Note: the PDK is modified. The flow below ran on ASAP7 with modified .lib files, in which the cells' delays, pin capacitances and power were randomly rescaled. The results are therefore not those of the original ASAP7. The other PDK files (.lef, .gds, wire RC) are unchanged.

[src/rtl/muladd_pkg.sv]
// Shared widths and serializer state for the multiply-add result path.
// The 8-word packer takes its widths from here as well.
package muladd_pkg;

    localparam int WORD_W    = 32;
    localparam int NUM_WORDS = 8;
    localparam int BLK_W     = WORD_W * NUM_WORDS;

    typedef enum logic {
        IDLE = 1'b0,
        SEND = 1'b1
    } ser_state_e;

endpackage

[src/rtl/unshift_buffer_if.sv]
// Block-in / word-out stream bundle for unshift_buffer.
// Signal names are seen from the serializer's side.
interface unshift_buffer_if #(
    parameter int WORD_W    = muladd_pkg::WORD_W,
    parameter int NUM_WORDS = muladd_pkg::NUM_WORDS
);

    logic [WORD_W*NUM_WORDS-1:0] data_i;
    logic                        data_valid_i;
    logic                        data_ready_o;
    logic [WORD_W-1:0]           data_o;
    logic                        wr_en_o;
    logic                        ready_i;
    logic                        last_o;

    modport slave (
        input  data_i, data_valid_i, ready_i,
        output data_ready_o, data_o, wr_en_o, last_o
    );

    modport master (
        output data_i, data_valid_i, ready_i,
        input  data_ready_o, data_o, wr_en_o, last_o
    );

endinterface

[src/rtl/unshift_buffer.sv]
// Block-to-word serializer: one wide block in, NUM_WORDS words out, MS word first,
// with a one-block staging register so consecutive blocks stream without a bubble.
module unshift_buffer
    import muladd_pkg::*;
#(
    parameter int WORD_W    = muladd_pkg::WORD_W,
    parameter int NUM_WORDS = muladd_pkg::NUM_WORDS
) (
    input logic             clk_data,
    input logic             rst_n,
    unshift_buffer_if.slave bus
);

    localparam int BLK_W_L = WORD_W * NUM_WORDS;
    localparam int CNT_W   = $clog2(NUM_WORDS);
    localparam logic [CNT_W-1:0] CNT_LAST = CNT_W'(NUM_WORDS - 1);

    ser_state_e         state_q, state_d;
    logic [CNT_W-1:0]   cnt_q,   cnt_d;
    logic [BLK_W_L-1:0] sr_q,    sr_d;
    logic [BLK_W_L-1:0] pend_q,  pend_d;
    logic               pend_v_q, pend_v_d;
    logic               rdy_q,   rdy_d;

    logic               accept;
    logic               xfer;
    logic [BLK_W_L-1:0] sr_shifted;

    assign accept     = bus.data_valid_i && rdy_q;
    assign xfer       = (state_q == SEND) && bus.ready_i;
    assign sr_shifted = {sr_q[BLK_W_L-WORD_W-1:0], {WORD_W{1'b0}}};

    always_comb begin
        // NOTE: every next-state signal gets its hold value first, so no path leaves
        // one unassigned and no latch is inferred.
        state_d  = state_q;
        cnt_d    = cnt_q;
        sr_d     = sr_q;
        pend_d   = pend_q;
        pend_v_d = pend_v_q;

        unique case (state_q)
            IDLE: begin
                if (accept) begin
                    sr_d    = bus.data_i;
                    cnt_d   = '0;
                    state_d = SEND;
                end
            end

            SEND: begin
                if (xfer && cnt_q == CNT_LAST) begin
                    cnt_d = '0;
                    if (pend_v_q) begin
                        sr_d     = pend_q;
                        pend_v_d = 1'b0;
                    end else if (accept) begin
                        sr_d = bus.data_i;
                    end else begin
                        sr_d    = sr_shifted;
                        state_d = IDLE;
                    end
                end else begin
                    if (xfer) begin
                        sr_d  = sr_shifted;
                        cnt_d = cnt_q + CNT_W'(1);
                    end
                    // Any accept not taken by the final-word reload is staged.
                    if (accept) begin
                        pend_d   = bus.data_i;
                        pend_v_d = 1'b1;
                    end
                end
            end

            default: state_d = IDLE;
        endcase

        // Ready is the registered image of "staging slot will be free".
        rdy_d = !pend_v_d;
    end

    always_ff @(posedge clk_data) begin
        if (!rst_n) begin
            // NOTE: the wide sr/pend registers are cleared too, so data_o reads 0 out of
            // reset and a dropped block leaves no residue behind.
            state_q  <= IDLE;
            cnt_q    <= '0;
            sr_q     <= '0;
            pend_q   <= '0;
            pend_v_q <= 1'b0;
            rdy_q    <= 1'b0;
        end else begin
            // NOTE: non-blocking assignments make every register sample the pre-edge
            // values, independent of statement order.
            state_q  <= state_d;
            cnt_q    <= cnt_d;
            sr_q     <= sr_d;
            pend_q   <= pend_d;
            pend_v_q <= pend_v_d;
            rdy_q    <= rdy_d;
        end
    end

    assign bus.data_o       = sr_q[BLK_W_L-1 -: WORD_W];
    assign bus.wr_en_o      = (state_q == SEND);
    assign bus.last_o       = (cnt_q == CNT_LAST);
    assign bus.data_ready_o = rdy_q;

endmodule

[src/flat_wrapper.sv]
// flat-port wrapper written by rule: the top's interface ports become plain ports
module unshift_buffer_flat import muladd_pkg::*;
#(
    parameter int WORD_W    = muladd_pkg::WORD_W,
    parameter int NUM_WORDS = muladd_pkg::NUM_WORDS
)
  (clk_data, rst_n, bus_data_i, bus_data_valid_i, bus_ready_i, bus_data_ready_o, bus_data_o, bus_wr_en_o, bus_last_o);
  unshift_buffer_if #(.WORD_W(WORD_W), .NUM_WORDS(NUM_WORDS)) bus_i ();
  input logic clk_data;
  input logic rst_n;
  input wire logic [$bits(bus_i.data_i)-1:0] bus_data_i;
  input wire logic [$bits(bus_i.data_valid_i)-1:0] bus_data_valid_i;
  input wire logic [$bits(bus_i.ready_i)-1:0] bus_ready_i;
  output wire logic [$bits(bus_i.data_ready_o)-1:0] bus_data_ready_o;
  output wire logic [$bits(bus_i.data_o)-1:0] bus_data_o;
  output wire logic [$bits(bus_i.wr_en_o)-1:0] bus_wr_en_o;
  output wire logic [$bits(bus_i.last_o)-1:0] bus_last_o;
  assign bus_i.data_i = bus_data_i;
  assign bus_i.data_valid_i = bus_data_valid_i;
  assign bus_i.ready_i = bus_ready_i;
  assign bus_data_ready_o = bus_i.data_ready_o;
  assign bus_data_o = bus_i.data_o;
  assign bus_wr_en_o = bus_i.wr_en_o;
  assign bus_last_o = bus_i.last_o;
  unshift_buffer #(.WORD_W(WORD_W), .NUM_WORDS(NUM_WORDS)) u_core (.clk_data(clk_data), .rst_n(rst_n), .bus(bus_i));
endmodule
[config.mk]
export PLATFORM = asap7
export DESIGN_NAME = unshift_buffer_flat
export DESIGN_NICKNAME = d
export VERILOG_FILES = /design/src/rtl/muladd_pkg.sv /design/src/rtl/unshift_buffer_if.sv /design/src/rtl/unshift_buffer.sv /design/src/flat_wrapper.sv
export SDC_FILE = /design/constraint.sdc
export NUM_CORES = 1
export LEC_CHECK = 0
export ABC_CLOCK_PERIOD_IN_PS = 320
export BUFFER_PORTS_ARGS = -buffer_cell BUFx2_ASAP7_75t_R
export CORE_ASPECT_RATIO = 0.8
export CORE_UTILIZATION = 55
export CORNER = TC
export DETAILED_ROUTE_END_ITERATION = 7
export GPL_TIMING_DRIVEN = 0
export PLACE_DENSITY = 0.84
export SLEW_MARGIN = 20
export SYNTH_ARGS = -nofsm -noshare
export SYNTH_HDL_FRONTEND = slang
export SYNTH_SLANG_ARGS = --single-unit
export TC_NLDM_LIB_FILES = /design/modified/asap7sc7p5t_AO_RVT_TT_nldm_211120.lib /design/modified/asap7sc7p5t_INVBUF_RVT_TT_nldm_220122.lib /design/modified/asap7sc7p5t_OA_RVT_TT_nldm_211120.lib /design/modified/asap7sc7p5t_SIMPLE_RVT_TT_nldm_211120.lib /design/modified/asap7sc7p5t_SEQ_RVT_TT_nldm_220123.lib
[constraint.sdc]
# times in ps, capacitances in fF
create_clock -name clk_data -period 320 [get_ports clk_data]
set_input_delay 32 -clock clk_data [delete_from_list [all_inputs] [get_ports clk_data]]
set_output_delay 32 -clock clk_data [all_outputs]
set_load 1 [all_outputs]
[asap7_excerpts/config.mk]
# From asap7/config.mk (excerpt)
# The design's config.mk overrides what is set with ?=.
export DONT_USE_CELLS          = *x1p*_ASAP7* *xp*_ASAP7*
export DONT_USE_CELLS          += SDF* ICG*
export IO_PLACER_H             ?= M4
export IO_PLACER_V             ?= M5
export MIN_ROUTING_LAYER       ?= M2
export MIN_CLK_ROUTING_LAYER   ?= M4
export MAX_ROUTING_LAYER       ?= M7
[asap7_excerpts/tech.lef]
# From asap7/lef/asap7_tech_1x_201209.lef (excerpt)
LAYER M1
  TYPE ROUTING ;
  DIRECTION VERTICAL ;
  PITCH 0.036 ;
  WIDTH 0.018 ;
END M1
LAYER M2
  TYPE ROUTING ;
  DIRECTION HORIZONTAL ;
  WIDTH 0.018 ;
  PITCH 0.045 0.036 ;
END M2
LAYER M3
  TYPE ROUTING ;
  DIRECTION VERTICAL ;
  PITCH 0.036 ;
  WIDTH 0.018 ;
END M3
LAYER M4
  TYPE ROUTING ;
  DIRECTION HORIZONTAL ;
  PITCH 0.048 ;
  WIDTH 0.024 ;
END M4
LAYER M5
  TYPE ROUTING ;
  DIRECTION VERTICAL ;
  PITCH 0.048 ;
  WIDTH 0.024 ;
END M5
LAYER M6
  TYPE ROUTING ;
  DIRECTION HORIZONTAL ;
  PITCH 0.064 ;
  WIDTH 0.032 ;
END M6
LAYER M7
  TYPE ROUTING ;
  DIRECTION VERTICAL ;
  PITCH 0.064 ;
  WIDTH 0.032 ;
  TYPE ROUTING ;
  DIRECTION VERTICAL ;
END M7
# From asap7/lef/asap7sc7p5t_28_R_1x_220121a.lef (excerpt)
SITE asap7sc7p5t
  CLASS CORE ;
  SIZE 0.054 BY 0.270 ;
END asap7sc7p5t
[asap7_excerpts/setRC.tcl]
# From asap7/setRC.tcl (excerpt)
# kohm/um and fF/um, for estimates until the routed wires are extracted.
set_layer_rc -layer M2 -resistance 4.62311E-02 -capacitance 1.84542E-01
set_layer_rc -layer M3 -resistance 3.63251E-02 -capacitance 1.53955E-01
set_layer_rc -layer M4 -resistance 2.03083E-02 -capacitance 1.89434E-01
set_layer_rc -layer M5 -resistance 1.93005E-02 -capacitance 1.71593E-01
set_layer_rc -layer M6 -resistance 1.18619E-02 -capacitance 1.76146E-01
set_layer_rc -layer M7 -resistance 1.25311E-02 -capacitance 1.47030E-01
set_wire_rc -signal -resistance 3.23151E-02 -capacitance 1.73323E-01
set_wire_rc -clock -resistance 5.13971E-02 -capacitance 1.44549E-01
[asap7_excerpts/modified/cells.lib]
/* modified .lib: these are not the original PDK's values */
/* An excerpt, not the whole library; the values are the modified ones that the flow read. Cells:
   for some kinds of gate, the type with the most instances after synthesis of the first run. It
   also covers part of the worst setup path after synthesis of the first run. Delay tables are given
   for some arcs of that path, cut to the rows and columns near its slews and loads. Of an arc's
   conditions, only those that set its delay on the path are kept. Further tables are examples, with
   their first few index points only. All files have the units and conditions of the first.
   Everything else is left out. */
/* /design/modified/asap7sc7p5t_AO_RVT_TT_nldm_211120.lib (modified) */
library (asap7sc7p5t_AO_RVT_TT_nldm_211120) {
  delay_model : table_lookup;
  capacitive_load_unit (1,ff);
  leakage_power_unit : "1pW";
  time_unit : "1ps";
  voltage_unit : "1V";
  nom_voltage : 0.7;
  lu_table_template (delay_template_7x7_x1) {
    variable_1 : input_net_transition;
    variable_2 : total_output_net_capacitance;
  }
  cell (AO21x1_ASAP7_75t_R) {
    area : 0.08748;
    leakage_power () {
      value : 81.2931;
    }
    pin (Y) {
      direction : output;
      function : "(A1 * A2) + (B)";
      max_capacitance : 46.08;
      timing () {
        related_pin : "A1";
        timing_sense : positive_unate;
        timing_type : combinational;
        cell_rise (delay_template_7x7_x1) {
          index_1 ("5, 10, 20");
          index_2 ("0.72, 1.44, 2.88");
          values ( \
            "22.5502, 26.9762, 35.0188", \
            "24.0486, 28.4725, 36.5076", \
            "26.8009, 31.2295, 39.281" \
          );
        }
      }
    }
    pin (A1) {
      direction : input;
      capacitance : 0.467061;
    }
    pin (A2) {
      direction : input;
      capacitance : 0.478817;
    }
    pin (B) {
      direction : input;
      capacitance : 0.479419;
    }
  }
}
/* /design/modified/asap7sc7p5t_INVBUF_RVT_TT_nldm_220122.lib (modified) */
library (asap7sc7p5t_INVBUF_RVT_TT_nldm_211120) {
  lu_table_template (delay_template_7x7_x1) {
    variable_1 : input_net_transition;
    variable_2 : total_output_net_capacitance;
  }
  power_lut_template (power_template_7x7_x1) {
    variable_1 : input_transition_time;
    variable_2 : total_output_net_capacitance;
  }
  cell (BUFx2_ASAP7_75t_R) {
    area : 0.0729;
    leakage_power () {
      value : 65.4845;
    }
    pin (Y) {
      direction : output;
      function : "A";
      max_capacitance : 92.16;
      internal_power () {
        related_pin : "A";
        rise_power (power_template_7x7_x1) {
          index_1 ("5, 10");
          index_2 ("1.44, 2.88");
          values ( \
            "0.330207, 0.345998", \
            "0.323281, 0.337761" \
          );
        }
      }
    }
    pin (A) {
      direction : input;
      capacitance : 0.560993;
    }
  }
  cell (BUFx3_ASAP7_75t_R) {
    area : 0.08748;
    pin (Y) {
      direction : output;
      function : "A";
      max_capacitance : 92.16;
      timing () {
        related_pin : "A";
        timing_sense : positive_unate;
        timing_type : combinational;
        cell_fall (delay_template_7x7_x1) {
          index_1 ("5, 10");
          index_2 ("2.88, 5.76, 11.52, 23.04");
          values ( \
            "17.9234, 21.4941, 27.8116, 39.8666", \
            "19.5381, 23.1074, 29.4464, 41.5089" \
          );
        }
      }
    }
    pin (A) {
      direction : input;
      capacitance : 0.661069;
    }
  }
  cell (INVx1_ASAP7_75t_R) {
    area : 0.04374;
    leakage_power () {
      value : 27.6258;
    }
    pin (Y) {
      direction : output;
      function : "!A";
      max_capacitance : 46.08;
      timing () {
        related_pin : "A";
        timing_sense : negative_unate;
        timing_type : combinational;
        cell_rise (delay_template_7x7_x1) {
          index_1 ("5, 10");
          index_2 ("0.72, 1.44");
          values ( \
            "10.4298, 14.8603", \
            "13.136, 17.54" \
          );
        }
      }
    }
    pin (A) {
      direction : input;
      capacitance : 0.576533;
    }
  }
}
/* /design/modified/asap7sc7p5t_OA_RVT_TT_nldm_211120.lib (modified) */
library (asap7sc7p5t_OA_RVT_TT_nldm_211120) {
  lu_table_template (delay_template_7x7_x1) {
    variable_1 : input_net_transition;
    variable_2 : total_output_net_capacitance;
  }
  power_lut_template (power_template_7x7_x1) {
    variable_1 : input_transition_time;
    variable_2 : total_output_net_capacitance;
  }
  cell (OA211x2_ASAP7_75t_R) {
    area : 0.11664;
    leakage_power () {
      value : 63.3784;
    }
    pin (Y) {
      direction : output;
      function : "(A1 * B * C) + (A2 * B * C)";
      max_capacitance : 92.16;
      timing () {
        related_pin : "B";
        timing_sense : positive_unate;
        timing_type : combinational;
        when : "(A1 * !A2 * C)";
        cell_rise (delay_template_7x7_x1) {
          index_1 ("10, 20, 40");
          index_2 ("1.44, 2.88, 5.76");
          values ( \
            "25.3436, 29.0714, 35.3016", \
            "27.4963, 31.2223, 37.4463", \
            "31.7477, 35.405, 41.6645" \
          );
        }
      }
      internal_power () {
        related_pin : "C";
        when : "(!A1 * A2 * B)";
        rise_power (power_template_7x7_x1) {
          index_1 ("5, 10, 20");
          index_2 ("1.44, 2.88");
          values ( \
            "0.339359, 0.350506", \
            "0.335804, 0.347202", \
            "0.333273, 0.343797" \
          );
        }
      }
    }
    pin (A1) {
      direction : input;
      capacitance : 0.366069;
    }
    pin (A2) {
      direction : input;
      capacitance : 0.387681;
    }
    pin (B) {
      direction : input;
      capacitance : 0.295359;
    }
    pin (C) {
      direction : input;
      capacitance : 0.303341;
    }
  }
}
/* /design/modified/asap7sc7p5t_SIMPLE_RVT_TT_nldm_211120.lib (modified) */
library (asap7sc7p5t_SIMPLE_RVT_TT_nldm_211120) {
  lu_table_template (delay_template_7x7_x1) {
    variable_1 : input_net_transition;
    variable_2 : total_output_net_capacitance;
  }
  cell (AND3x1_ASAP7_75t_R) {
    area : 0.08748;
    pin (Y) {
      direction : output;
      function : "(A * B * C)";
      max_capacitance : 46.08;
      timing () {
        related_pin : "C";
        timing_sense : positive_unate;
        timing_type : combinational;
        cell_fall (delay_template_7x7_x1) {
          index_1 ("20, 40, 80");
          index_2 ("0.72, 1.44");
          values ( \
            "18.4429, 20.8581", \
            "23.3798, 25.8973", \
            "30.1874, 32.8347" \
          );
        }
      }
    }
    pin (A) {
      direction : input;
      capacitance : 0.483599;
    }
    pin (B) {
      direction : input;
      capacitance : 0.453472;
    }
    pin (C) {
      direction : input;
      capacitance : 0.452878;
    }
  }
  cell (AND4x1_ASAP7_75t_R) {
    area : 0.10206;
    leakage_power () {
      value : 56.198;
    }
    pin (Y) {
      direction : output;
      function : "(A * B * C * D)";
      max_capacitance : 46.08;
    }
    pin (A) {
      direction : input;
      capacitance : 0.487588;
    }
    pin (B) {
      direction : input;
      capacitance : 0.453067;
    }
    pin (C) {
      direction : input;
      capacitance : 0.450429;
    }
    pin (D) {
      direction : input;
      capacitance : 0.465579;
    }
  }
  cell (NAND2x1_ASAP7_75t_R) {
    area : 0.08748;
    leakage_power () {
      value : 38.3189;
    }
    pin (Y) {
      direction : output;
      function : "(!A) + (!B)";
      max_capacitance : 46.08;
      timing () {
        related_pin : "B";
        timing_sense : negative_unate;
        timing_type : combinational;
        cell_rise (delay_template_7x7_x1) {
          index_1 ("10, 20, 40");
          index_2 ("0.72, 1.44");
          values ( \
            "15.4462, 20.0163", \
            "20.2288, 25.5054", \
            "27.0194, 34.2187" \
          );
        }
      }
    }
    pin (A) {
      direction : input;
      capacitance : 1.0991;
    }
    pin (B) {
      direction : input;
      capacitance : 1.09927;
    }
  }
  cell (NOR2x1_ASAP7_75t_R) {
    area : 0.08748;
    leakage_power () {
      value : 57.444;
    }
    pin (Y) {
      direction : output;
      function : "(!A * !B)";
      max_capacitance : 46.08;
    }
    pin (A) {
      direction : input;
      capacitance : 0.741006;
    }
    pin (B) {
      direction : input;
      capacitance : 0.752713;
    }
  }
  cell (NOR3x2_ASAP7_75t_R) {
    area : 0.2916;
    pin (Y) {
      direction : output;
      function : "(!A * !B * !C)";
      max_capacitance : 92.16;
      timing () {
        related_pin : "B";
        timing_sense : negative_unate;
        timing_type : combinational;
        cell_fall (delay_template_7x7_x1) {
          index_1 ("20, 40, 80");
          index_2 ("2.88, 5.76");
          values ( \
            "27.5344, 34.9654", \
            "36.4295, 45.3985", \
            "49.057, 60.8767" \
          );
        }
      }
    }
    pin (A) {
      direction : input;
      capacitance : 1.97051;
    }
    pin (B) {
      direction : input;
      capacitance : 1.92706;
    }
    pin (C) {
      direction : input;
      capacitance : 1.77769;
    }
  }
  cell (OR3x1_ASAP7_75t_R) {
    area : 0.08748;
    leakage_power () {
      value : 55.3204;
    }
    pin (Y) {
      direction : output;
      function : "(A) + (B) + (C)";
      max_capacitance : 46.08;
      timing () {
        related_pin : "B";
        timing_sense : positive_unate;
        timing_type : combinational;
        cell_fall (delay_template_7x7_x1) {
          index_1 ("5, 10, 20");
          index_2 ("0.72, 1.44");
          values ( \
            "34.0134, 38.4762", \
            "35.4275, 39.8737", \
            "38.398, 42.846" \
          );
        }
      }
    }
    pin (A) {
      direction : input;
      capacitance : 0.556018;
    }
    pin (B) {
      direction : input;
      capacitance : 0.519878;
    }
    pin (C) {
      direction : input;
      capacitance : 0.520147;
    }
  }
}
/* /design/modified/asap7sc7p5t_SEQ_RVT_TT_nldm_220123.lib (modified) */
library (asap7sc7p5t_SEQ_RVT_TT_nldm_220123) {
  lu_table_template (delay_template_7x7) {
    variable_1 : input_net_transition;
    variable_2 : total_output_net_capacitance;
  }
  power_lut_template (passive_power_template_7x1) {
    variable_1 : input_transition_time;
  }
  cell (DFFHQNx1_ASAP7_75t_R) {
    area : 0.2916;
    leakage_power () {
      value : 117.166;
    }
    pin (QN) {
      direction : output;
      function : "IQN";
      max_capacitance : 46.08;
      timing () {
        related_pin : "CLK";
        timing_sense : non_unate;
        timing_type : rising_edge;
        cell_rise (delay_template_7x7) {
          index_1 ("5, 10");
          index_2 ("1.44, 2.88, 5.76");
          values ( \
            "59.5223, 68.6491, 83.9529", \
            "61.5132, 70.642, 85.9436" \
          );
        }
      }
    }
    pin (CLK) {
      direction : input;
      capacitance : 0.498473;
      internal_power () {
        when : "(!D * !QN)";
        fall_power (passive_power_template_7x1) {
          index_1 ("5, 10");
          values ( \
            "0.608267, 0.604629" \
          );
        }
      }
    }
    pin (D) {
      direction : input;
      capacitance : 0.586763;
    }
    ff (IQN,IQNN) {
      clocked_on : "CLK";
      next_state : "!D";
    }
  }
}
Results with the modified .lib:
; ---- Use of the excerpt's cells after synthesis of the first run
[synth_cells_by_type]
columns = cell_type, count, total_area_um2
row1 = BUFx2, 663, 48.333
row2 = DFFHQNx1, 518, 151.049
row3 = OA211x2, 512, 59.720
row4 = NAND2x1, 485, 42.428
row5 = INVx1, 295, 12.903
row6 = AO21x1, 227, 19.858
row7 = BUFx3, 217, 18.983
row8 = AND4x1, 33, 3.368
row9 = AND3x1, 33, 2.887
row10 = OR3x1, 3, 0.262
row11 = NOR2x1, 2, 0.175
row12 = NOR3x2, 1, 0.292
row13 = types not in the excerpt (9), 740, 84.826
row14 = all cells, 3729, 445.084

; ---- Cell delays on the worst setup path before layout of the first run
; Ideal clock, no wire load.
[synth_path_start]
kind = register to register
launch_clk_at_ps = 0.0
[synth_path_arcs]
columns = cell_type, arc, edge_in_out, input_slew_ps, fanout, load_fF, arc_delay_ps, out_arrival_ps
row1 = DFFHQNx1, CLK -> QN, rise -> rise, 0.0, 5, 4.49, 75.2, 75.2
row2 = NOR3x2, B -> Y, rise -> fall, 57.9, 10, 5.49, 51.4, 126.6
row3 = AND3x1, C -> Y, fall -> fall, 55.2, 1, 0.66, 25.8, 152.4
row4 = BUFx3, A -> Y, fall -> fall, 8.4, 10, 6.43, 23.3, 175.7
row5 = OR3x1, B -> Y, fall -> fall, 18.0, 1, 1.26, 41.2, 216.8
row6 = BUFx6f, A -> Y, fall -> fall, 19.8, 9, 9.95, 24.8, 241.7
row7 = BUFx6f, A -> Y, fall -> fall, 15.3, 10, 7.01, 21.5, 263.2
row8 = BUFx6f, A -> Y, fall -> fall, 12.1, 10, 10.99, 22.9, 286.1
row9 = NAND2x1, B -> Y, fall -> rise, 16.3, 1, 0.30, 15.5, 301.6
row10 = OA211x2, B -> Y, rise -> rise, 24.9, 1, 0.56, 26.3, 327.8
row11 = BUFx2, A -> Y, rise -> rise, 9.6, 1, 0.59, 16.0, 343.8
[synth_path_end]
arrival_ps = 343.8
t_required_ps = 303.5
path_slack_ps = -40.3

Results with the modified .lib:
==> results.txt, run 1 <==
CP max stage delay - 72 ps
Least-Margin Pin Slew - 71.4 ps
Synth area leaders - DFFHQNx1 34%, OA211x2 13%, BUFx2 11%, OA21x2 10%, NAND2x1 9.5%
DPL Wire Length - 9160 µm
Synth Register Bits - 518
Final worst slack - -37.0 ps
GP Congestion - 0.645
Max Fanout on Critical Path - 10
Yosys top cell area share - 33.9%
Core area - 797 µm²
Count of final hold-check violations - 0
Clk sink count - 518
Max-slew violations - 0
Worst hold path class - primary input to register
CTS tree - built
Register area share after synthesis - 33.9%
Post-synth ARST share - 0%
Hold path depth - 5
GRT Total Usage - 16.4%
Pre-Repair DR Iteration Count - 5
Highest-delay cell along the critical path - DFFHQNx1
Critical Path AT - 436 ps
Area of the die - 928 µm²
Fmax - 2800 MHz
Cell Chain, Critical Path - INVx2 -> BUFx6f -> AND3x2 -> OR3x1 -> BUFx3 -> BUFx3 -> BUFx2 -> OA211x2 -> BUFx3
DRC Markers - 0
Yosys cell types - 21
Post-layout minimum cycle time - 357 ps
Placed cell count - 4,255
WS Path Type - register to register
Dpl cell area - 476 µm²
Power, Total - 0.00592 W
Count of input and output buffers - 293
1st-iter DRT viols - 1,217
Peak supply drop - 7.29 mV
Filler cells - 3,914
Status - finished with violations
Worst R2R Path Depth - 9
Initial Utilization - 55.8%
WP data required - 399 ps
Vias in the first global route - 33,600
CTS Buffer Depth - 3
Multi-input combinational cell area - 211 µm²
IO Pins - 295
Crit share post-route - 112%
Worst path depth - 9
Gr ovfl total - 0
PwrDens - 11,000 mW/mm²
Most frequent cell after synthesis - BUFx2
Setup_tns - -12,199 ps
Finish-stage setup viols - 514
Row count - 93
Maxcap violations - 0
Syn Nets - 3,989
Diodes inserted - 0
Worst setup SP type - register
Clk Latency, worst-skew pair - 101 ps
Layout area overhead - 20.5%
Syn Inst Count - 3,729
Final worst clock skew - 12.1 ps
Post-Syn Area - 445 µm²
Vias - 39,200
Syn Area/Cell - 0.119 µm²
Largest net degree at the start of global routing - 25
Root Buffer - BUFx8
Die height - 27.4 µm
Leak pwr - 287 nW
Unrepaired setup endpoints after global routing - true
Kind of cell adding the most delay to the critical path - buffers and inverters
DP Worst Slack - -96.7 ps
Yosys warns - 1
Crit path capture type - register
Final Instance Area - 536 µm²
Non-Filler Instances - 4,763
Relative max-transition margin - 77.7%
CTS buffer count - 27
Clk slew on worst S/H paths - 24 ps
Most frequent CP cell - BUFx3
Critical path buffer and inverter count - 6
Final wirelength - 13,400 µm
Vias per Instance - 8.23
Post-layout net count - 4,770
Violated checks - negative setup slack
Reg area - 151 µm²
Area leader, netlist - DFFHQNx1
Die width - 33.8 µm
Synth cell count leaders - 663 x BUFx2, 518 x DFFHQNx1, 512 x OA211x2
Final ANT Viol Nets - 0
CTS H-tree depth - 1
Routed wire per std cell - 2.82 µm
First-pass GRT wire length - 19,200 µm
Top FF cell, synth - DFFHQNx1
Share of cells above drive strength 1 - 60.4%
[through the flow]
stage	util, %	hold slack [ps]
after floorplan	-	50.5
after global placement	59.7	79.7
after detailed placement	59.7	79.6
after CTS	66.1	0.425
after global routing	67.3	-2.18
final	67.3	2.17
[worst reg2reg max path: stages (launching register included)]
cell	delay, ps
DFFHQNx1	72
INVx2	26
BUFx6f	21
AND3x2	29
OR3x1	35
BUFx3	33
BUFx3	37
BUFx2	39
OA211x2	30
BUFx3	15
[power breakdown]
| part | internal, W | total, W | switching (W) |
|---|---|---|---|
| clock network | 0.00133 | 0.00205 | 0.000714 |
| logic | 0.00112 | 0.00159 | 0.000467 |
| registers | 0.00223 | 0.00228 | 0.0000571 |
| total | 0.00468 | 0.00592 | 0.00124 |
[state kept, by name, indices dropped and copies added, names as in the netlist]
name,cells
u_core.bus.data_ready_o,1
u_core.bus.wr_en_o,1
u_core.cnt_q,3
u_core.pend_q,256
u_core.pend_v_q,1
u_core.sr_q,256
[final timing paths]
| path | start | end | slack, ps |
|---|---|---|---|
| worst max-delay path | u_core.bus.wr_en_o | u_core.pend_q[136] | -37 |
| worst min-delay path | bus_data_i[93] | u_core.pend_q[93] | 2 |
| worst max register to register | u_core.bus.wr_en_o | u_core.pend_q[136] | -37 |
| worst min register to register | u_core.sr_q[105] | u_core.sr_q[137] | 82 |
[routing by layer]
layer  routed length, µm  vias to the layer above  global-route usage [%]
M1                     -                    14100                       -
M2                  4260                    20300                    39.0
M3                  6180                     4230                    32.0
M4                  2490                      471                    5.78
M5                   489                       30                    3.43
M6                    27                        4                   0.126
M7                     6                        -                  0.0598
[layout by cell type, fill, tap and decap left out]
cell,netlist,final
AOI21x1,2,2
DFFHQNx1,518,517
AO32x1,193,193
BUFx8,0,3
OR3x1,3,3
INVx4,0,2
DFFHQNx2,0,1
NAND2x1,485,429
AND4x1,33,33
NOR3x2,1,1
BUFx4f,0,23
AND3x4,0,1
INVx3,0,8
AND3x2,0,1
NOR2x1,2,2
AO221x1,63,63
OAI21x1,1,1
AND2x2,4,1
BUFx4,0,3
OA21x2,450,450
BUFx6f,4,60
BUFx3,217,286
AO21x1,227,226
AND3x1,33,31
BUFx24,0,3
INVx1,295,292
BUFx12f,22,67
AND2x4,0,3
BUFx16f,0,25
NAND2x2,1,57
OA211x2,512,512
AO21x2,0,1
BUFx2,663,1229
INVx2,0,1
[area by class of cell]
type	count	share of cell area, %
multi-input combinational	2010	39.4
inverter	295	2.42
tap	233	1.27
buffer	765	13.5
clock buffer	41	1.98
sequential	518	28.2
timing repair buffer	893	13.2
clock inverter	8	0.114
[repair_timing]
action	CTS	global route
pin swaps	231	43
gates cloned	27	12
setup buffers	31	12
gates resized for setup	204	161
endpoints found under the setup margin	519	517
hold buffers	513	6
endpoints found under the hold margin	468	6
[logic make-up (layout without fill, tap and decap cells)]
| group | Yosys count | count (layout) | synth area share, % |
|---|---|---|---|
| buffers and inverters | 1201 | 2002 | 19.5 |
| flip-flops | 518 | 518 | 33.9 |
| AO/OA/AOI/OAI | 1448 | 1448 | 35.4 |
| AND/OR/NAND/NOR | 562 | 562 | 11.2 |
No activity file was read; power rests on OpenSTA's default activity.
==> run 2: changes to the inputs <==
--- a/config.mk
+++ b/config.mk
@@ -13,6 +13,7 @@
 export DETAILED_ROUTE_END_ITERATION = 7
 export GPL_TIMING_DRIVEN = 0
 export PLACE_DENSITY = 0.84
+export REMOVE_ABC_BUFFERS = 1
 export SLEW_MARGIN = 20
 export SYNTH_ARGS = -nofsm -noshare
 export SYNTH_HDL_FRONTEND = slang
Results with the modified .lib:
==> run 2 against run 1 <==
Compared with the run above:
- the run still ends with negative setup slack unresolved
- power grew 3.5%
- worst hold slack better by 3.7 ps
- register-to-register slack got worse by 75 ps
- fmax shrank 17%
- sequential power about the same
- clock skew fell by 0.73 ps
- non-clock buffer count shrank 106
- cell area is 5.1% higher
- final cell count down 2.1%
- die area unchanged
- critical path type unchanged
==> results.txt, run 2 (synthesis results as in run 1) <==
Unrepaired setup endpoints after global routing - true
Share of cells above drive strength 1 - 61.6%
WS Path Type - register to register
Fmax - 2320 MHz
Diodes inserted - 0
CP max stage delay - 74 ps
Max Fanout on Critical Path - 14
Commonest non-fill, non-tap cell in the layout - BUFx2
Routed wire per std cell - 2.93 µm
Dpl cell area - 430 µm²
Clk Latency, worst-skew pair - 99 ps
Largest regs - u_core.pend_q (256), u_core.sr_q (256), u_core.cnt_q (3)
Commonest non-fill, non-tap cells in the layout - 1,094 x BUFx2, 516 x DFFHQNx1, 512 x OA211x2, 450 x OA21x2, 339 x NAND2x1
Crit path capture type - register
Cell Chain, Critical Path - NOR3x2 -> AND3x4 -> BUFx12f -> OR3x2 -> BUFx12 -> BUFx16f -> BUFx12f -> BUFx12f -> BUFx16f -> BUFx12f -> BUFx3 -> NAND2x1 -> OA211x2
Die height - 27.4 µm
CTS H-tree depth - 1
Final worst slack - -112 ps
Final ANT Viol Nets - 0
Status - finished with violations
Vias in the first global route - 35,400
Maxcap violations - 0
Finish-stage setup viols - 514
M4 Resource Use GR - 3.26%
Peak supply drop - 8.08 mV
Pre-Repair DR Iteration Count - 5
Worst hold path class - primary input to register
Crit share post-route - 135%
Gr ovfl total - 0
Most frequent CP cell - BUFx12f
Relative max-transition margin - 29.4%
Clk sink count - 518
GRT Total Usage - 15.5%
Critical Path AT - 510 ps
GP Congestion - 0.531
Clk slew on worst S/H paths - 23 ps
Die width - 33.8 µm
Worst setup SP type - register
1st-iter DRT viols - 996
Vias - 39,800
M2 GRT Util - 35.3%
Final Instance Area - 564 µm²
IO Pins - 295
Row count - 93
DRC Markers - 0
Least-Margin Pin Slew - 226 ps
Post-layout net count - 4,667
Area of the die - 928 µm²
Post-layout minimum cycle time - 432 ps
CTS buffer count - 28
Layout area overhead - 26.7%
Largest net degree at the start of global routing - 142
Busiest grt layer - M2
Max-slew violations - 0
Vias per Instance - 8.54
Fin Hold WS - 5.83 ps
Critical path buffer and inverter count - 8
Root Buffer - BUFx8
M3 GRT Util - 32.7%
Kind of cell adding the most delay to the critical path - buffers and inverters
CTS tree - built
WP data required - 398 ps
Initial Utilization - 55.8%
Reg2reg setup slack - -112 ps
Final worst clock skew - 11.4 ps
Core area - 797 µm²
Leak pwr - 320 nW
Final wirelength - 13,700 µm
Highest-delay cell along the critical path - DFFHQNx1
DPL Wire Length - 5970 µm
CTS Buffer Depth - 3
PwrDens - 10,900 mW/mm²
Violated checks - negative setup slack
Count of input and output buffers - 294
DP Worst Slack - -330 ps
Count of final hold-check violations - 0
First-pass GRT wire length - 19,000 µm
[run 2: cell count changes in the layout (fill, tap and decap cells not counted), moves of 3 or more]
cell | before | now
BUFx10 | 0 | 11
BUFx12f | 67 | 146
BUFx16f | 25 | 63
BUFx2 | 1229 | 1094
BUFx3 | 286 | 125
BUFx4 | 3 | 18
BUFx4f | 23 | 31
BUFx6f | 60 | 72
BUFx8 | 3 | 26
INVx3 | 8 | 3
INVx4 | 2 | 5
NAND2x1 | 429 | 339
NAND2x2 | 57 | 147
[run 2: area by class of cell]
type / instances / area [µm²]
clock inverter: 12 / 1.97
clock buffer: 40 / 10.5
multi-input combinational: 2011 / 216
timing repair inverter: 1 / 0.0583
timing repair buffer: 1552 / 164
sequential: 518 / 151
inverter: 295 / 13.1
fill: 2766 / 233
tap: 233 / 6.79
[run 2: what timing repair did]
| item | in CTS | in global routing |
|---|---|---|
| pin swaps | 155 | 155 |
| gates resized for setup | 362 | 208 |
| gates cloned | 76 | 33 |
| setup buffers | 139 | 86 |
| hold buffers | 755 | 38 |
| hold endpoints to repair | 513 | 38 |
| setup endpoints to repair | 520 | 515 |
[run 2: worst paths after layout]
check,startpoint,to,cells after the start
min,bus_data_i[183],u_core.pend_q[183],5
min reg2reg,u_core.sr_q[92],u_core.sr_q[124],3
max reg2reg,u_core.cnt_q[0],u_core.pend_q[56],13
max,u_core.cnt_q[0],u_core.pend_q[56],13
[run 2: layer usage]
metal,up-vias,wire length (µm)
M7,-,5
M6,4,1
M5,4,572
M4,605,2140
M3,4683,6850
M2,20600,4080
M1,13900,-
[run 2: power by group]
| part | internal (W) | switching (W) |
|---|---|---|
| logic | 0.00125 | 0.000469 |
| clock network | 0.00135 | 0.000760 |
| registers | 0.00223 | 0.0000661 |
| total | 0.00483 | 0.00129 |
[run 2: worst register-to-register path, stage by stage, from the launching register on]
cell and delay, ps:
DFFHQNx1 74, NOR3x2 39, AND3x4 32, BUFx12f 17
OR3x2 44, BUFx12 28, BUFx16f 20, BUFx12f 16
BUFx12f 16, BUFx16f 19, BUFx12f 17, BUFx3 30
NAND2x1 31, OA211x2 29
[run 2: metrics by stage]
stage	power [W]	utilization (%)	setup TNS, ps	cells
2_1_floorplan	0.00354	-	-1556680	2823
3_3_place_gp	0.00405	50.1	-2567240	3350
3_5_place_dp	0.00347	54.0	-101862	3508
4_1_cts	0.00595	67.8	-29468	4525
5_1_grt	0.00620	70.7	-40604	4662
6_report	0.00613	70.7	-36653	4662
==> run 3: changes to the inputs <==
--- a/config.mk
+++ b/config.mk
@@ -5,10 +5,11 @@
 export SDC_FILE = /design/constraint.sdc
 export NUM_CORES = 1
 export LEC_CHECK = 0
+export ABC_AREA = 1
 export ABC_CLOCK_PERIOD_IN_PS = 320
 export BUFFER_PORTS_ARGS = -buffer_cell BUFx2_ASAP7_75t_R
 export CORE_ASPECT_RATIO = 0.8
-export CORE_UTILIZATION = 55
+export CORE_UTILIZATION = 56
 export CORNER = TC
 export DETAILED_ROUTE_END_ITERATION = 7
 export GPL_TIMING_DRIVEN = 0
Results with the modified .lib:
==> run 3 against run 2 <==
Compared with the run above:
- the run still ends with negative setup slack unresolved
- utilization grew 2.3 points
- worst hold slack worse by 0.19 ps
- first-iteration DRC count is 17% lower
- cell area grew 33%
- count of clock-buffer cells in the layout rose by 2
- sequential share of layout area shrank 6.6 points
- fmax grew 0.62%
- critical path depth is 5 lower
- die area rose by 26%
- power up 15%
- final cell count increased by 50%
- via count is 36% higher
==> results.txt, run 3 <==
Vias per Instance - 7.73
Highest-delay cell along the critical path - DFFHQNx2
Power, Total - 0.00706 W
Syn Inst Count - 5,510
GRT Total Usage - 17.4%
Diodes inserted - 0
CTS tree - built
Max Fanout on Critical Path - 44
Fmax - 2330 MHz
Synth cell count leaders - 1,475 x OAI21x1, 1,173 x INVx1, 732 x AND2x2
GP Congestion - 0.532
Area of the die - 0.00116 mm²
Cell Chain, Critical Path - INVx8 -> BUFx3 -> BUFx24 -> BUFx24 -> BUFx24 -> OAI21x1 -> OAI21x1 -> AND2x2
Relative max-transition margin - 24.5%
WP data required - 400 ps
Finish-stage setup viols - 518
DRC Markers - 0
Top FF cell, synth - DFFHQNx1
Critical Path AT - 509 ps
Hold path depth - 6
Clk sink count - 518
DP Worst Slack - -320 ps
Area leader, netlist - OAI21x1
Synth Register Bits - 518
Area share of xor/xnor cells in the synthesized design - 0%
Least-Margin Pin Slew - 242 ps
Gr ovfl total - 0
Dpl cell area - 610 µm²
M2 GRT Util - 36.2%
CTS buffer count - 29
Reg2reg setup slack - -109 ps
M4 WL - 3250 µm
Status - finished with violations
DPL Wire Length - 8700 µm
Crit path capture type - register
Pre-Repair DR Iteration Count - 4
Register area share after synthesis - 26.1%
Maxcap violations - 0
Layout area overhead - 29.8%
Vias - 54,200
Final ANT Viol Nets - 0
Peak supply drop - 5.72 mV
Final wirelength - 19,500 µm
WL M2 - 5230 µm
Synth area leaders - OAI21x1 30%, DFFHQNx1 26%, AND2x2 11%, INVx1 8.9%, AOI21x1 5.2%
Core area - 0.00103 mm²
Die width - 37.9 µm
Simple-Gate Fraction of Synth Area - 15.2%
Most frequent cell after synthesis - OAI21x1
PwrDens - 9420 mW/mm²
1st-iter DRT viols - 827
Count of input and output buffers - 294
Critical path buffer and inverter count - 5
Unrepaired setup endpoints after global routing - true
Crit share post-route - 134%
Most frequent CP cell - BUFx24
Root Buffer - BUFx8
Post-synthesis adder-cell area fraction - 0%
Commonest non-fill, non-tap cell in the layout - OAI21x1
IO Pins - 295
Min-delay src - bus_data_i[222]
Syn Area/Cell - 0.105 µm²
Worst hold path class - primary input to register
Yosys warns - 1
CTS Buffer Depth - 3
Post-synthesis compound-gate area fraction - 39.3%
Initial Utilization - 56.3%
Largest regs - u_core.pend_q (256), u_core.sr_q (256), u_core.cnt_q (3)
M4 Resource Use GR - 4.14%
Count of final hold-check violations - 0
Reg-to-reg critical path endpoint - u_core.sr_q[147]
Max-slew violations - 0
Post-layout minimum cycle time - 429 ps
Routed wire per std cell - 2.79 µm
Hold Path Sink - u_core.sr_q[222]
Post-layout net count - 6,980
Final Instance Area - 750 µm²
Busiest grt layer - M3
Vias in the first global route - 49,300
CTS H-tree depth - 1
Share of cells above drive strength 1 - 43.3%
Clk slew on worst S/H paths - 21 ps
Row count - 106
First-pass GRT wire length - 26,000 µm
Largest family of logic cells by synthesized area - compound AO/OA/AOI/OAI gates
Leak pwr - 423 nW
Post-synth ARST share - 0%
Yosys cell types - 23
M3 GRT Util - 38.8%
Violated checks - negative setup slack
Kind of cell adding the most delay to the critical path - buffers and inverters
Filler cells - 3,547
WS Path Type - register to register
Worst setup path start - u_core.bus.wr_en_o
CP max stage delay - 90 ps
Worst R2R Start - u_core.bus.wr_en_o
Final worst clock skew - 16.1 ps
Clk Latency, worst-skew pair - 105 ps
Post-Syn Area - 578 µm²
WL M3 - 9800 µm
Core Util, Final - 73.1%
Worst R2R Path Depth - 8
Die height - 30.7 µm
Largest net degree at the start of global routing - 69
Yosys top cell area share - 29.8%
Commonest non-fill, non-tap cells in the layout - 1,475 x OAI21x1, 1,087 x BUFx2, 1,045 x INVx1, 728 x AND2x2, 516 x DFFHQNx1
Worst setup SP type - register
Final worst slack - -109 ps
## run 3: cell count changes after synthesis, sizes merged, moves of 5 or more
| cell | change |
|---|---|
| OA21 | -447 |
| AO32 | -193 |
| AND4 | -33 |
| NOR2 | +5 |
| NAND2 | -485 |
| AO221 | -63 |
| AND2 | +729 |
| AOI21 | +258 |
| AOI22 | +29 |
| OA211 | -511 |
| AND3 | +230 |
| BUF | -428 |
| OAI21 | +1474 |
| INV | +1220 |
## run 3: timing repair
action                                  4_1_cts  5_1_grt
pin swaps                                   221      191
setup buffers                               111      163
gates cloned                                 66       66
resized for setup                           290      244
endpoints found under the hold margin       514        4
endpoints found under the setup margin      519      518
hold buffers                                784        4
## run 3: per-layer routing
| layer | share of wire (%) | vias up |
|---|---|---|
| M1 | - | 19300 |
| M2 | 27 | 28000 |
| M3 | 50 | 5842 |
| M4 | 17 | 1078 |
| M5 | 6.2 | 21 |
| M6 | 0.14 | 8 |
| M7 | 0.092 | - |
## run 3: layout make-up
class / count / area, µm² / area share, %
Clock buffer: 42 / 10.1 / 1.35
Clock inverter: 9 / 0.948 / 0.126
Inverter: 1515 / 77.1 / 10.3
Multi-Input combinational cell: 3002 / 316 / 42.1
Sequential cell: 518 / 151 / 20.2
Tap cell: 266 / 7.76 / 1.03
Timing Repair Buffer: 1645 / 186 / 24.8
Timing Repair inverter: 9 / 1.12 / 0.150
## run 3: kinds of logic after synthesis
logic type	count (synthesis)
buffers and inverters	1993
AOI/OAI and AO/OA	1995
and+or+nand+nor	1004
DFF	518
## run 3: how the worst max path moves through the flow
| stage | cells past startpoint | end | slack (ps) |
|---|---|---|---|
| after floorplan | 5 | u_core.cnt_q[2] | -3077 |
| after global routing | 17 | u_core.pend_q[178] | -105 |
| after CTS | 17 | u_core.pend_q[211] | -80 |
| after global placement | 4 | u_core.sr_q[108] | -5859 |
| final | 8 | u_core.sr_q[147] | -109 |
| after detailed placement | 18 | u_core.pend_q[253] | -320 |
## run 3: power breakdown
group          switching, W  total (W)  internal (W)
Combinational      0.000973    0.00277       0.00180
Clock              0.000777    0.00204       0.00126
Sequential        0.0000388    0.00225       0.00221
Total               0.00179    0.00706       0.00527
## run 3: stage by stage
step / hold WS (ps) / instances / TNS [ps]
finish: 5.64 / 7006 / -35397
global route: 0.0880 / 7006 / -37468
CTS: 0.0927 / 6790 / -29557
detailed placement: 67.6 / 5782 / -113989
global placement: 66.8 / 5592 / -2339570
floorplan: 31.1 / 5032 / -1286370
## run 3: worst min-delay path: cells and delay by family
family	cells	cell delay (ps)
buf+inv	3	45
simple gates	1	16
compound gates	2	35
